### src/rtl/face_bbox.sv
`timescale 1ns/1ps
// face_bbox
//   Bounding-box extractor for a raster-order 1-bit skin mask. Tracks pixel
//   position with internal column/row counters, accumulates min/max column
//   and row of foreground pixels plus the foreground count, and publishes
//   one result per frame.
//
// Ports
//   clk         pixel clock
//   rst_n       asynchronous active-low reset
//   in_de       pixel valid (one pixel per cycle when high)
//   in_data     mask pixel, 1 = foreground
//   sync_clr    synchronous resync: clears position and accumulators
//   out_valid   one-cycle pulse, new result on the outputs
//   bbox_found  frame foreground count >= MIN_PIX
//   x_min/x_max box column bounds (0 when no box)
//   y_min/y_max box row bounds (0 when no box)
//   pix_cnt     foreground count of the last frame, saturating
//   frame_cnt   frames reported since reset, wrapping
module face_bbox #(
  parameter int unsigned U_COL   = 1280,
  parameter int unsigned U_ROW   = 720,
  parameter int unsigned MIN_PIX = 256
) (
  input  logic        clk,
  input  logic        rst_n,
  input  logic        in_de,
  input  logic        in_data,
  input  logic        sync_clr,
  output logic        out_valid,
  output logic        bbox_found,
  output logic [11:0] x_min,
  output logic [11:0] x_max,
  output logic [11:0] y_min,
  output logic [11:0] y_max,
  output logic [21:0] pix_cnt,
  output logic [7:0]  frame_cnt
);

  localparam logic [11:0] COL_LAST = 12'(U_COL - 1);
  localparam logic [11:0] ROW_LAST = 12'(U_ROW - 1);
  localparam logic [21:0] CNT_MAX  = '1;
  // One extra bit so thresholds up to 2^22 still compare sensibly.
  localparam logic [22:0] MIN_W    = 23'(MIN_PIX);

  typedef enum logic [0:0] {SCAN, REPORT} state_t;

  state_t      state_reg, state_next;
  logic [11:0] col_reg, row_reg;
  logic [11:0] acc_xmin_reg, acc_xmax_reg, acc_ymin_reg, acc_ymax_reg;
  logic [21:0] acc_cnt_reg;

  logic        bbox_found_reg;
  logic [11:0] x_min_reg, x_max_reg, y_min_reg, y_max_reg;
  logic [21:0] pix_cnt_reg;
  logic [7:0]  frame_cnt_reg;

  logic        take;       // pixel accepted this cycle
  logic        last_pix;   // position counters sit on the final pixel
  logic        frame_end;  // final pixel accepted this cycle
  logic        found;
  logic [11:0] m_xmin, m_xmax, m_ymin, m_ymax;
  logic [21:0] m_cnt;

  assign take      = in_de && !sync_clr;
  assign last_pix  = (col_reg == COL_LAST) && (row_reg == ROW_LAST);
  assign frame_end = take && last_pix;

  // Accumulators merged with the current pixel. Used both for normal
  // accumulation and for the final merge at the end of a frame.
  always_comb begin
    m_xmin = acc_xmin_reg;
    m_xmax = acc_xmax_reg;
    m_ymin = acc_ymin_reg;
    m_ymax = acc_ymax_reg;
    m_cnt  = acc_cnt_reg;
    if (in_data) begin
      if (col_reg < acc_xmin_reg) m_xmin = col_reg;
      if (col_reg > acc_xmax_reg) m_xmax = col_reg;
      if (row_reg < acc_ymin_reg) m_ymin = row_reg;
      if (row_reg > acc_ymax_reg) m_ymax = row_reg;
      if (acc_cnt_reg != CNT_MAX) m_cnt = acc_cnt_reg + 22'd1;
    end
  end

  assign found = ({1'b0, m_cnt} >= MIN_W);

  // Position counters
  always_ff @(posedge clk or negedge rst_n) begin
    if (!rst_n) begin
      col_reg <= '0;
      row_reg <= '0;
    end else if (sync_clr) begin
      col_reg <= '0;
      row_reg <= '0;
    end else if (in_de) begin
      if (col_reg == COL_LAST) begin
        col_reg <= '0;
        row_reg <= (row_reg == ROW_LAST) ? 12'd0 : row_reg + 12'd1;
      end else begin
        col_reg <= col_reg + 12'd1;
      end
    end
  end

  // Accumulators; restart on the frame's last pixel so a pixel arriving
  // in the report cycle belongs cleanly to the next frame.
  always_ff @(posedge clk or negedge rst_n) begin
    if (!rst_n) begin
      acc_xmin_reg <= '1;
      acc_xmax_reg <= '0;
      acc_ymin_reg <= '1;
      acc_ymax_reg <= '0;
      acc_cnt_reg  <= '0;
    end else if (sync_clr || frame_end) begin
      acc_xmin_reg <= '1;
      acc_xmax_reg <= '0;
      acc_ymin_reg <= '1;
      acc_ymax_reg <= '0;
      acc_cnt_reg  <= '0;
    end else if (take) begin
      acc_xmin_reg <= m_xmin;
      acc_xmax_reg <= m_xmax;
      acc_ymin_reg <= m_ymin;
      acc_ymax_reg <= m_ymax;
      acc_cnt_reg  <= m_cnt;
    end
  end

  // Result registers, loaded only at frame end and held otherwise.
  always_ff @(posedge clk or negedge rst_n) begin
    if (!rst_n) begin
      bbox_found_reg <= 1'b0;
      x_min_reg      <= '0;
      x_max_reg      <= '0;
      y_min_reg      <= '0;
      y_max_reg      <= '0;
      pix_cnt_reg    <= '0;
      frame_cnt_reg  <= '0;
    end else if (frame_end) begin
      bbox_found_reg <= found;
      x_min_reg      <= found ? m_xmin : 12'd0;
      x_max_reg      <= found ? m_xmax : 12'd0;
      y_min_reg      <= found ? m_ymin : 12'd0;
      y_max_reg      <= found ? m_ymax : 12'd0;
      pix_cnt_reg    <= m_cnt;
      frame_cnt_reg  <= frame_cnt_reg + 8'd1;
    end
  end

  // FSM state register
  always_ff @(posedge clk or negedge rst_n) begin
    if (!rst_n) state_reg <= SCAN;
    else        state_reg <= state_next;
  end

  // FSM next state / outputs. frame_end already excludes sync_clr, so a
  // clear always lands in SCAN.
  always_comb begin
    state_next = SCAN;
    out_valid  = 1'b0;
    case (state_reg)
      SCAN: begin
        if (frame_end) state_next = REPORT;
      end
      REPORT: begin
        out_valid  = 1'b1;
        state_next = SCAN;
      end
      default: state_next = SCAN;
    endcase
  end

  assign bbox_found = bbox_found_reg;
  assign x_min      = x_min_reg;
  assign x_max      = x_max_reg;
  assign y_min      = y_min_reg;
  assign y_max      = y_max_reg;
  assign pix_cnt    = pix_cnt_reg;
  assign frame_cnt  = frame_cnt_reg;

endmodule

### config.mk
export PLATFORM = asap7
export DESIGN_NAME = face_bbox
export DESIGN_NICKNAME = d
export VERILOG_FILES = /design/src/rtl/face_bbox.sv
export SDC_FILE = /design/constraint.sdc
export NUM_CORES = 1
export LEC_CHECK = 0
export BUFFER_PORTS_ARGS = -buffer_cell BUFx2_ASAP7_75t_R
export CORE_ASPECT_RATIO = 1.2
export CORE_MARGIN = 1
export CORE_UTILIZATION = 40
export CORNER = WC
export DETAILED_ROUTE_END_ITERATION = 7
export SYNTH_ARGS = -nofsm -noshare
export SYNTH_HDL_FRONTEND = slang
export SYNTH_SLANG_ARGS = --single-unit
### constraint.sdc
# times in ps, capacitances in fF
create_clock -name clk -period 1630 [get_ports clk]
set_input_delay 0 -clock clk [delete_from_list [all_inputs] [get_ports clk]]
set_output_delay 0 -clock clk [all_outputs]
set_load 2 [all_outputs]
# == After elaboration in Yosys (flattened, before gate mapping) ==
# Index checks and enable logic that the tools add are counted.
# totals
latch_bits,0
out_inout_bits,80
regBits,174
wordCells,71
input_bits,5
n_memories,0
ramBits,0
rom_bits,0
# classes
n_mul,0
eq_ne,3
n_mux,34
shift,0
div_mod_pow,0
n_lt_le_gt_ge,5
reduce_logical,9
addsub,4
bitwise_logic,1
# op_table
operator,n
$mux 12,27
$mux 22,4
$add 12x1->12 const B,2
$gt 12x12->1,2
$lt 12x12->1,2
$add 22x1->22 const B,1
$ge 22x9->1 const B,1
$ne 22x22->1 const B,1
$eq 12x10->1 const B,1
$eq 12x11->1 const B,1
$add 8x1->8 const B,1
$reduce_bool 2->1,3
$logic_and 1x1->1,3
$mux 1,2
$pmux 1 s2,1
$reduce_and 2->1,1
$logic_not 1->1,1
$logic_or 1x1->1,1
$not 1->1,1

# == Longest topological paths before layout ==
# Gate-level depths: netlist (run 1).
# depth
depth_word,5
depth_mapped,11
ltp_nobuf,8

# == Worst setup path after synthesis (run 1) ==
# Ideal clock, no wire load.
# synth_timing
path_type,flip-flop to flip-flop
startpoint,reg acc_cnt_reg[9]
endpoint,"reg x_min_reg[7], in the netlist x_min[7]"
stages_incl_launch_ff,11
synth_period_minus_slack_ps,630.6
t_arrival_ps,596.6
setup_slack_ps,999.4
t_required_ps,1596.0
cell_sequence,DFFASRHQNx1 -> OR5x1 -> OR4x1 -> BUFx3 -> OR4x1 -> XNOR2x1 -> AND4x1 -> NAND3x2 -> BUFx3 -> AND4x1 -> AO21x2
# synth_via
elab_chain_cells,5
word_cells_on_any_way,6
# synth_rtl
item,line,text
from (decl),51,logic [21:0] acc_cnt_reg;
from (signal assigned),126,acc_cnt_reg <= m_cnt;
$add 22x1->22 or $ne 22x22->1 (tied branches),82,if (acc_cnt_reg != CNT_MAX) m_cnt = acc_cnt_reg + 22'd1;
$mux 22,82,
$mux 22 *,77,if (in_data) begin
$ge 22x9->1 *,86,"assign found = ({1'b0, m_cnt} >= MIN_W);"
$mux 12 *,142,x_min_reg <= found ? m_xmin : 12'd0;
to (signal assigned),142,
to (decl),54,"logic [11:0] x_min_reg, x_max_reg, y_min_reg, y_max_reg;"
# Mark *: on every way between the ends. The rest lies on a longest branch, timed or not.
# A chain may end at the register's enable or synchronous reset.

# == Worst setup path in the final report (run 1) ==
# layout_timing
startpoint,reg col_reg[2]
endpoint,reg acc_xmin_reg[11]
# layout_via
elab_chain_cells,5
word_cells_on_any_way,10
# layout_rtl
item,line,text
from (decl),49,"logic [11:0] col_reg, row_reg;"
from (signal assigned),101,col_reg <= col_reg + 12'd1;
$lt 12x12->1 or $eq 12x11->1 (tied branches),"78, 66",
$mux 12 or $logic_and 1x1->1 (tied branches),"78, 66",
$mux 12 or $logic_and 1x1->1 (tied branches),"77, 67",
$mux 12 or $logic_or 1x1->1 (tied branches),"121, 115",
$mux 12 or $reduce_bool 2->1 (tied branches),-,
to (signal assigned),122,acc_xmin_reg <= m_xmin;
to (decl),50,"logic [11:0] acc_xmin_reg, acc_xmax_reg, acc_ymin_reg, acc_ymax_reg;"
# Several ways; a longest one is shown, not always the timed one. The select of a mux whose other input is x is not followed.

==> impl_metrics.ini, run 1 <==
[run_status]
status = finished, final reports clean

[drt]
finalWirelength_um = 3203
dr.pass1.iters = 4
viasPerCell = 7.307
drc_errors = 0
wire_per_inst_um = 2.304
drtIter0Drc = 250
ant_nets = 0
vias = 10160

[yosys]
yosysUniqueCellTypes = 41
syn_inst = 986
synth_top_area_share_pct = 45.40
yosysMostFrequentCell = DFFASRHQNx1
synth_ff_type = DFFASRHQNx1
synth_area_leaders = DFFASRHQNx1 (45%), OAI22x1 (5.7%), XNOR2x2 (4.4%)
synthArstFlopShare_pct = 100.0
synth_commonest_cells = DFFASRHQNx1 (174), INVx1 (141), AO21x1 (58), OAI22x1 (57), BUFx2 (54)
yosysTopAreaCell = DFFASRHQNx1
yosys_warnings = 1
synth-seq-area-share_pct = 45.40
avgSynthCellArea_um2 = 0.1473
ys_seq_elements = 174
syn_area_um2 = 145.3

[grt]
gr-total-overflow = 0
grtUsageTotal_pct = 8.865
use_m3_pct = 18.83
grt_pass1_vias = 9156
grt_pass1_wl_um = 5016
grt_max_degree = 79
use_m4_pct = 1.687
busiest_layer = M2
m2_usage_pct = 20.53

[clock_network]
clockRootBuffer = BUFx4
clk_latency_ps = 130
cts.clk_slew.worst_paths_ps = 28
cts_buffer_depth = 2
cts_hold_buf = 18
numCtsBuffers = 17
cts.sinks = 174
cts_setup_buffers = 0
ctsHtreeMaxLevel = 4
cts_tree = done

[flow_run]
cap_violations = 0

[timing]
rsz0062_at_grt = false
setup_tns_ps = 0
drv_slew = 0
worstMarginPinSlew_ps = 256.7
hold_violations = 0
slew_headroom_pct = 19.78
max_freq_ghz = 1.313
fin_crit_sh_pct = 46.72
fin_skew_ps = 8.861
layout_min_cycle_time_ps = 761.5
setup_violations = 0

[die]
num_io_pins = 85
die_w_um = 19.40
die_y_um = 22.88
num_rows = 77
core_um2 = 360.4
start_util_pct = 40.31
die_area_um2 = 443.7

[placement]
place.gp.congestion = 0.5700
place_hpwl_um = 2233
portBuffers = 84

[setup_path]
cp_slowest_stage_delay_ps = 140
critPathTopFamily = simple AND/OR/NAND/NOR gates
crit_fanout = 38
slowest_stage = DFFASRHQNx1
crit_arrival_ps = 860
cp_data_required_time_ps = 1728
critPathBufInv = 3
endpoint_kind = register
critPathKind = reg2reg
worstPathCellList = OR5x1 -> NOR2x1 -> AND3x1 -> NAND2x1 -> BUFx2 -> NAND2x1 -> BUFx5 -> NOR2x1 -> OAI21x1 -> BUFx2
crit_path_start_kind = register

[power_and_ir_drop]
power.density_mw_per_mm2 = 1498
power_uw = 248.2
p_seq_share_pct = 34.0
internal_power_uw = 153.6
switching_share_pct = 37.37
p_sw_uw = 92.74
p_clk_share_pct = 33.3
max-vdd-ir-drop_v = 0.0005922
power.leakage_uw = 1.803
combPwrFrac_pct = 32.7

[final_layout]
layout-drive-gt1-share_pct = 27.67
area_growth_pct = 14.02
finalNetCount = 1228
num_antenna_cells = 0

[worst_hold_path]
hp-class = in2reg
==> logic make-up (layout without fill, tap and decap cells) <==
kind of cell	Yosys count	count (layout)	share of synthesized area, %
AO/OA/AOI/OAI	270	270	22.69
XOR/XNOR	54	54	5.982
adder cells (fa/ha/maj)	8	8	0.7226
buffers and inverters	208	285	7.858
flip-flops	174	174	45.40
other	1	174	0.03011
AND/OR/NAND/NOR	271	271	17.31
==> through the flow <==
stage	setup WS, ps	utilization, %	hold slack (ps)	instance area (um^2)	std cells
floorplan	999.4	-	-42.84	152.8	1159
global placement	902.8	44.15	32.20	159.1	1339
detailed placement	894.1	44.15	32.73	159.1	1339
CTS	865.9	45.94	1.410	165.6	1389
global route	830.9	45.96	6.140	165.6	1390
finish	868.5	45.96	13.71	165.6	1390
==> final timing paths <==
kind	start	end	slack [ps]	depth (start not counted)
min	in_de	col_reg[0]	14	5
max reg2reg	col_reg[2]	acc_xmin_reg[11]	869	10
max	col_reg[2]	acc_xmin_reg[11]	869	10
min reg2reg	x_max[9]	x_max[9]	83	1
max in group asynchronous	rst_n	acc_ymin_reg[3]	1484	7
min in group asynchronous	rst_n	col_reg[1]	22	6
==> power groups by stage <==
stage	clock network, uW	logic (uW)	registers, uW
after floorplan	0	72.6	83.4
after CTS	83.9	81.2	84.4
final	82.6	81.2	84.4
after global placement	0	80.4	86.0
after global routing	87.1	85.1	84.9
after detailed placement	0	80.1	86.0
==> cells in the final DEF, fill, tap and decap left out, types with 3 or more instances in the layout <==
cell and count:
AND4x1 18, DFFASRHQNx1 174, AO21x2 10, BUFx10 18
INVx4 4, INVx1 141, AO22x1 30, OR4x1 21
AO32x1 3, OA211x2 17, OAI21x1 22, OR3x1 34
OA21x2 29, OR5x1 10, NAND2x1 49, OR2x2 29
AO221x1 5, BUFx2 110, INVx5 3, AO21x1 57
AND2x2 44, AOI22x1 26, NOR2x1 35, XOR2x2 12
TIEHIx1 174, AOI21x1 6, MAJx2 8, XNOR2x2 40
AND3x1 21, OAI22x1 57, BUFx8 3, AND5x1 6
==> layout make-up <==
type / instances / area [um^2]
Tie cell: 174 / 7.611
Tap cell: 154 / 4.491
Sequential cell: 174 / 65.96
Timing Repair Buffer: 112 / 8.486
Clock inverter: 10 / 0.9623
Fill cell: 1972 / 194.7
Clock buffer: 22 / 4.097
Inverter: 141 / 6.167
Multi-Input combinational cell: 603 / 67.87
==> worst register-to-register path: stages, from the launching register on <==
cell	delay, ps
DFFASRHQNx1	140
OR5x1	103
NOR2x1	35
AND3x1	63
NAND2x1	19
BUFx2	95
NAND2x1	68
BUFx5	104
NOR2x1	48
OAI21x1	23
BUFx2	32
==> layer usage <==
metal | vias up | wire, um
M1 | 3675 | -
M2 | 5983 | 1285
M3 | 442 | 1678
M4 | 57 | 186
M5 | 0 | 53
M6 | 0 | 0
M7 | - | 0
(Power assumes the default switching activity.)
==> run 2: changes to the inputs <==
--- a/config.mk
+++ b/config.mk
@@ -5,6 +5,7 @@
 export SDC_FILE = /design/constraint.sdc
 export NUM_CORES = 1
 export LEC_CHECK = 0
+export ABC_AREA = 1
 export BUFFER_PORTS_ARGS = -buffer_cell BUFx2_ASAP7_75t_R
 export CORE_ASPECT_RATIO = 1.2
 export CORE_MARGIN = 1
==> constraint.sdc (replaced) <==
# times in ps, capacitances in fF
create_clock -name clk -period 680 [get_ports clk]
set_input_delay 0 -clock clk [delete_from_list [all_inputs] [get_ports clk]]
set_output_delay 0 -clock clk [all_outputs]
set_load 2 [all_outputs]
==> run 2 against run 1 <==
Against the previous run: area after synthesis increased by 11%; clock power grew to 3.2 times the previous value; maximum frequency increased by 22%; synthesized cell count grew 23%; critical path depth rose by 3; hold slack worse by 9.2 ps; final area up 13%; register-to-register slack lost 810 ps; sequential power rose by 120%; via count rose by 7.8%; largest cell class unchanged; largest power group is now the clock network.
==> impl_metrics.ini, run 2 <==
[yosys]
yosysTopAreaCell = DFFASRHQNx1
syn_inst = 1208
synth_top_area_share_pct = 40.91
synth_commonest_cells = INVx1 (185), DFFASRHQNx1 (174), NAND2x1 (149), NOR2x1 (133), OAI21x1 (132)
syn_area_um2 = 161.2
yosysMostFrequentCell = INVx1
ys_seq_elements = 174
synth-seq-area-share_pct = 40.91
yosys_warnings = 1
avgSynthCellArea_um2 = 0.1335
synth_area_leaders = DFFASRHQNx1 (41%), OAI21x1 (9.5%), NAND2x1 (8.1%)
yosysUniqueCellTypes = 38
synthArstFlopShare_pct = 100.0
synth_ff_type = DFFASRHQNx1

[drt]
wl_m2_um = 1368
wire_per_inst_um = 2.027
ant_nets = 0
vias = 10950
finalWirelength_um = 3353
dr.pass1.iters = 3
drtIter0Drc = 152
viasPerCell = 6.617
drc_errors = 0
dr_wl_m3_um = 1704
m4WireLength_um = 218

[power_and_ir_drop]
max-vdd-ir-drop_v = 0.001786
power.density_mw_per_mm2 = 3149
power.leakage_uw = 1.993

[setup_path]
crit_path_start_kind = register
crit_arrival_ps = 697
critPathTopFamily = simple AND/OR/NAND/NOR gates
critPathKind = reg2reg
crit_fanout = 29
cp_slowest_stage_delay_ps = 133
cp_data_required_time_ps = 755
critPathBufInv = 1
endpoint_kind = register
worstPathCellList = NOR2x2 -> NAND2x2 -> NOR2x2 -> AND2x2 -> NAND2x2 -> AOI21x1 -> NOR2x1 -> NAND2x1 -> NOR2x1 -> NAND2x1 -> OAI21x1 -> BUFx3 -> OAI21x1
slowest_stage = DFFASRHQNx1

[final_layout]
nFillCells = 2142
fin_area_um2 = 186.5
mostFrequentLayoutCells = INVx1 (185), DFFASRHQNx1 (174), TIEHIx1 (174)
area_growth_pct = 15.66
layout-drive-gt1-share_pct = 20.84
mostFrequentLayoutCell = INVx1
num_antenna_cells = 0
finalNetCount = 1484

[timing]
hold_violations = 0
fin_crit_sh_pct = 91.48
layout_min_cycle_time_ps = 622.0
fin_skew_ps = 9.747
setup_violations = 0
max_freq_ghz = 1.608
setup_tns_ps = 0
drv_slew = 0
slew_headroom_pct = 32.04
rsz0062_at_grt = false
worstMarginPinSlew_ps = 217.5

[clock_network]
cts.clk_slew.worst_paths_ps = 20
numCtsBuffers = 17
cts_buffer_depth = 2
clk_latency_ps = 117
cts_tree = done
ctsHtreeMaxLevel = 4
clockRootBuffer = BUFx8
cts.sinks = 174

[grt]
grt_pass1_vias = 9964
grtUsageTotal_pct = 8.538
grt_max_degree = 69
gr-total-overflow = 0
grt_pass1_wl_um = 5312

[placement]
portBuffers = 84
place_hpwl_um = 2446
dpl_cell_area_um2 = 178.4
place.gp.congestion = 0.5702

[die]
die_w_um = 20.33
core_um2 = 399.2
die_area_um2 = 487.8
start_util_pct = 40.39
die_y_um = 23.99
num_rows = 81
num_io_pins = 85

[worst_hold_path]
hp-class = in2async

[flow_run]
cap_violations = 0

[run_status]
status = finished, final reports clean
==> run 2: kinds of logic after synthesis <==
| logic type | share of synthesized area, % |
|---|---|
| and+or+nand+nor | 26.14 |
| other | 0.02713 |
| AOI/OAI and AO/OA | 20.58 |
| DFF | 40.91 |
| adders and majority gates | 0.9766 |
| xor gates and xnor gates | 3.093 |
| buffers and inverters | 8.274 |
==> run 2: final timing paths <==
check | from | endpoint | slack, ps | cells after the start
max reg2reg | acc_cnt_reg[5] | y_min[2] | 58 | 13
min reg2reg | acc_cnt_reg[19] | acc_cnt_reg[19] | 96 | 1
min | rst_n | y_min[0] | 5 | 5
max | acc_cnt_reg[5] | y_min[2] | 58 | 13
max in group asynchronous | rst_n | acc_ymin_reg[5] | 548 | 5
min in group clk | sync_clr | row_reg[1] | 11 | 4
==> run 2: final cells by class <==
class                      instances  area [um^2]  area share (%)
inverter                         193        8.588           4.605
multi-input combinational        782        81.90           43.91
timing repair buffer             137        10.60           5.684
sequential                       174        65.96           35.37
clock buffer                      25        6.546           3.510
clock inverter                     7       0.5686          0.3049
tie                              174        7.611           4.081
tap                              162        4.724           2.533
==> run 2: per-stage QoR <==
step	power [uW]	instances	util, %	setup WS (ps)	hold WS, ps
after CTS	592.7	1654	46.72	64.40	7.024
after detailed placement	328.4	1610	44.69	67.06	33.09
after global routing	608.6	1654	46.72	35.04	8.189
final	587.2	1654	46.72	57.97	4.515
after global placement	327.6	1610	44.69	71.36	31.71
after floorplan	304.9	1381	-	118.9	-42.84
==> run 2: layer usage <==
layer	global-route usage, %	share of wire, %	vias to the layer above
M1	-	-	4192
M2	20.15	41	6271
M3	17.68	51	430
M4	1.924	6.5	52
M5	1.932	1.8	0
M6	0	0	0
M7	0	0	-
==> run 2: report_power, final <==
part	leakage [uW]	switching (uW)	internal, uW
sequential	0.383	9.93	176
clock	0.149	99.7	162
combinational	1.46	91.1	46.3
total	1.99	201	384
==> run 2: worst reg2reg max path, delay by kind of cell (launching register included) <==
family	cells	stage delay, ps
compound gates	3	97
simple gates	9	271
buf+inv	1	80
flops	1	133
==> run 2: timing repair <==
action                     in CTS  in global routing
hold endpoints to repair       86                  0
setup endpoints to repair       0                  0
hold buffers                   12                  0
setup buffers                   0                  0
==> run 3: changes to the inputs <==
--- a/config.mk
+++ b/config.mk
@@ -12,6 +12,7 @@
 export CORE_UTILIZATION = 40
 export CORNER = WC
 export DETAILED_ROUTE_END_ITERATION = 7
+export RECOVER_POWER = 25
 export SYNTH_ARGS = -nofsm -noshare
 export SYNTH_HDL_FRONTEND = slang
 export SYNTH_SLANG_ARGS = --single-unit
==> run 3 against run 2 <==
Against the previous run: the run now ends with slew limit unresolved; highest routed layer unchanged; clock skew decreased by 0.099 ps; worst setup slack improved by 0.30 ps; hold slack improved by 7.7 ps; flip-flop and latch count unchanged; register-to-register slack about the same; first-iteration DRC count increased by 9.9%; sequential power about the same.
==> impl_metrics.ini, run 3 (synthesized netlist as in run 2, its figures left out) <==
[run_status]
status = complete, but fails checks
violations = slew limit

[final_layout]
area_growth_pct = 15.46
nFillCells = 2150
mostFrequentLayoutCells = INVx1 (185), DFFASRHQNx1 (174), TIEHIx1 (174)
finalNetCount = 1484
ff_latch_area_um2 = 65.96
fin_cells = 1654
num_antenna_cells = 0
mostFrequentLayoutCell = INVx1
multi_input_area_um2 = 81.90
layout-drive-gt1-share_pct = 20.84

[setup_path]
endpoint_kind = register
worstPathCellList = NOR2x2 -> NAND2x2 -> NOR2x2 -> AND2x2 -> NAND2x2 -> AOI21x1 -> NOR2x1 -> NAND2x1 -> NOR2x1 -> NAND2x1 -> OAI21x1 -> BUFx3 -> OAI21x1
crit_fanout = 29
critPathBufInv = 1
critPathTopFamily = simple AND/OR/NAND/NOR gates
cp_data_required_time_ps = 755
critPathKind = reg2reg
crit_path_start_kind = register
crit_arrival_ps = 697
slowest_stage = DFFASRHQNx1
cp_slowest_stage_delay_ps = 133

[power_and_ir_drop]
p_sw_uw = 200.7
max-vdd-ir-drop_v = 0.001783
p_clk_share_pct = 44.7
switching_share_pct = 34.20
internal_power_uw = 384.2
p_seq_share_pct = 31.7
power.density_mw_per_mm2 = 3152
combPwrFrac_pct = 23.6
power.leakage_uw = 1.986

[timing]
fin_skew_ps = 9.648
setup_tns_ps = 0
layout_min_cycle_time_ps = 621.7
fin_crit_sh_pct = 91.43
worstMarginPinSlew_ps = 472.6
hold_violations = 0
holdWs_ps = 12.24
rsz0062_at_grt = false
slew_headroom_pct = -47.68
drv_slew = 135
setup_violations = 0
max_freq_ghz = 1.608

[grt]
grt_max_degree = 69
grtUsageTotal_pct = 8.538
gr-total-overflow = 0
grt_pass1_wl_um = 5312
grt_pass1_vias = 9964

[die]
die_area_um2 = 487.8
num_io_pins = 85
die_y_um = 23.99
start_util_pct = 40.39
num_rows = 81
die_w_um = 20.33
core_um2 = 399.2

[flow_run]
cap_violations = 0

[worst_hold_path]
hp-class = in2reg

[drt]
dr.pass1.iters = 3
ant_nets = 0
drc_errors = 0
drtIter0Drc = 167
wire_per_inst_um = 2.033
vias = 10970
viasPerCell = 6.631
finalWirelength_um = 3362

[clock_network]
cts_buffer_depth = 2
cts.clk_slew.worst_paths_ps = 20
clk_latency_ps = 117
cts_tree = done
clockRootBuffer = BUFx8
ctsHtreeMaxLevel = 4
numCtsBuffers = 17
cts_setup_buffers = 0
cts.sinks = 174

[placement]
place_hpwl_um = 2446
placedCellCount = 1610
portBuffers = 84
place.gp.congestion = 0.5702
-- run 3: cell types whose count changed in the layout (fill, tap and decap cells not counted) --
cell	previous run	this run
BUFx5	2	1
BUFx8	3	1
BUFx6f	3	2
BUFx2	126	130
-- run 3: final timing paths --
check	startpoint	to	slack (ps)	cells after the start
worst max-delay path	acc_cnt_reg[5]	y_min[2]	58	13
worst min-delay path	in_data	acc_cnt_reg[16]	12	5
worst max register to register	acc_cnt_reg[5]	y_min[2]	58	13
worst min register to register	bbox_found	bbox_found	95	1
max in group asynchronous	rst_n	acc_ymin_reg[5]	362	5
min in group asynchronous	rst_n	col_reg[7]	62	5
-- run 3: repair_timing --
item	in CTS	in global routing
endpoints found under the setup margin	0	0
hold buffers	12	0
hold endpoints to repair	86	0
-- run 3: per-layer routing --
metal | wire length (um) | global-route usage, %
M2 | 1372 | 20.15
M4 | 216 | 1.924
M7 | 0 | 0
M5 | 61 | 1.932
M6 | 0 | 0
M3 | 1712 | 17.68
-- run 3: cell type report --
| class | instances | share of cell area [%] |
|---|---|---|
| Clock buffer | 25 | 3.516 |
| Timing Repair Buffer | 137 | 5.521 |
| Tie cell | 174 | 4.088 |
| Sequential cell | 174 | 35.43 |
| Clock inverter | 7 | 0.3054 |
| Multi-Input combinational cell | 782 | 43.99 |
| Inverter | 193 | 4.613 |
| Tap cell | 162 | 2.537 |
-- run 3: per-stage QoR --
step	instance area [um^2]	worst slack (ps)	util, %	total power [uW]
2_1_floorplan	168.8	118.9	-	304.9
3_3_place_gp	178.4	71.36	44.69	327.6
3_5_place_dp	178.4	67.06	44.69	328.4
4_1_cts	186.5	64.40	46.72	592.7
5_1_grt	186.2	35.04	46.64	608.2
6_report	186.2	58.27	46.64	586.8
-- run 3: worst reg2reg max path: stages, from the launching register on --
cell         delay (ps)
DFFASRHQNx1         133
NOR2x2               30
NAND2x2              21
NOR2x2               39
AND2x2               44
NAND2x2              27
AOI21x1              25
NOR2x1               39
NAND2x1              31
NOR2x1               20
NAND2x1              21
OAI21x1              21
BUFx3                80
OAI21x1              50
-- run 3: power by group through the flow --
stage | Sequential, uW | Clock [uW] | Combinational, uW
finish | 186 | 262 | 139
global route | 187 | 274 | 147
CTS | 186 | 266 | 141
detailed placement | 189 | 0 | 139
global placement | 189 | 0 | 138
floorplan | 188 | 0 | 117
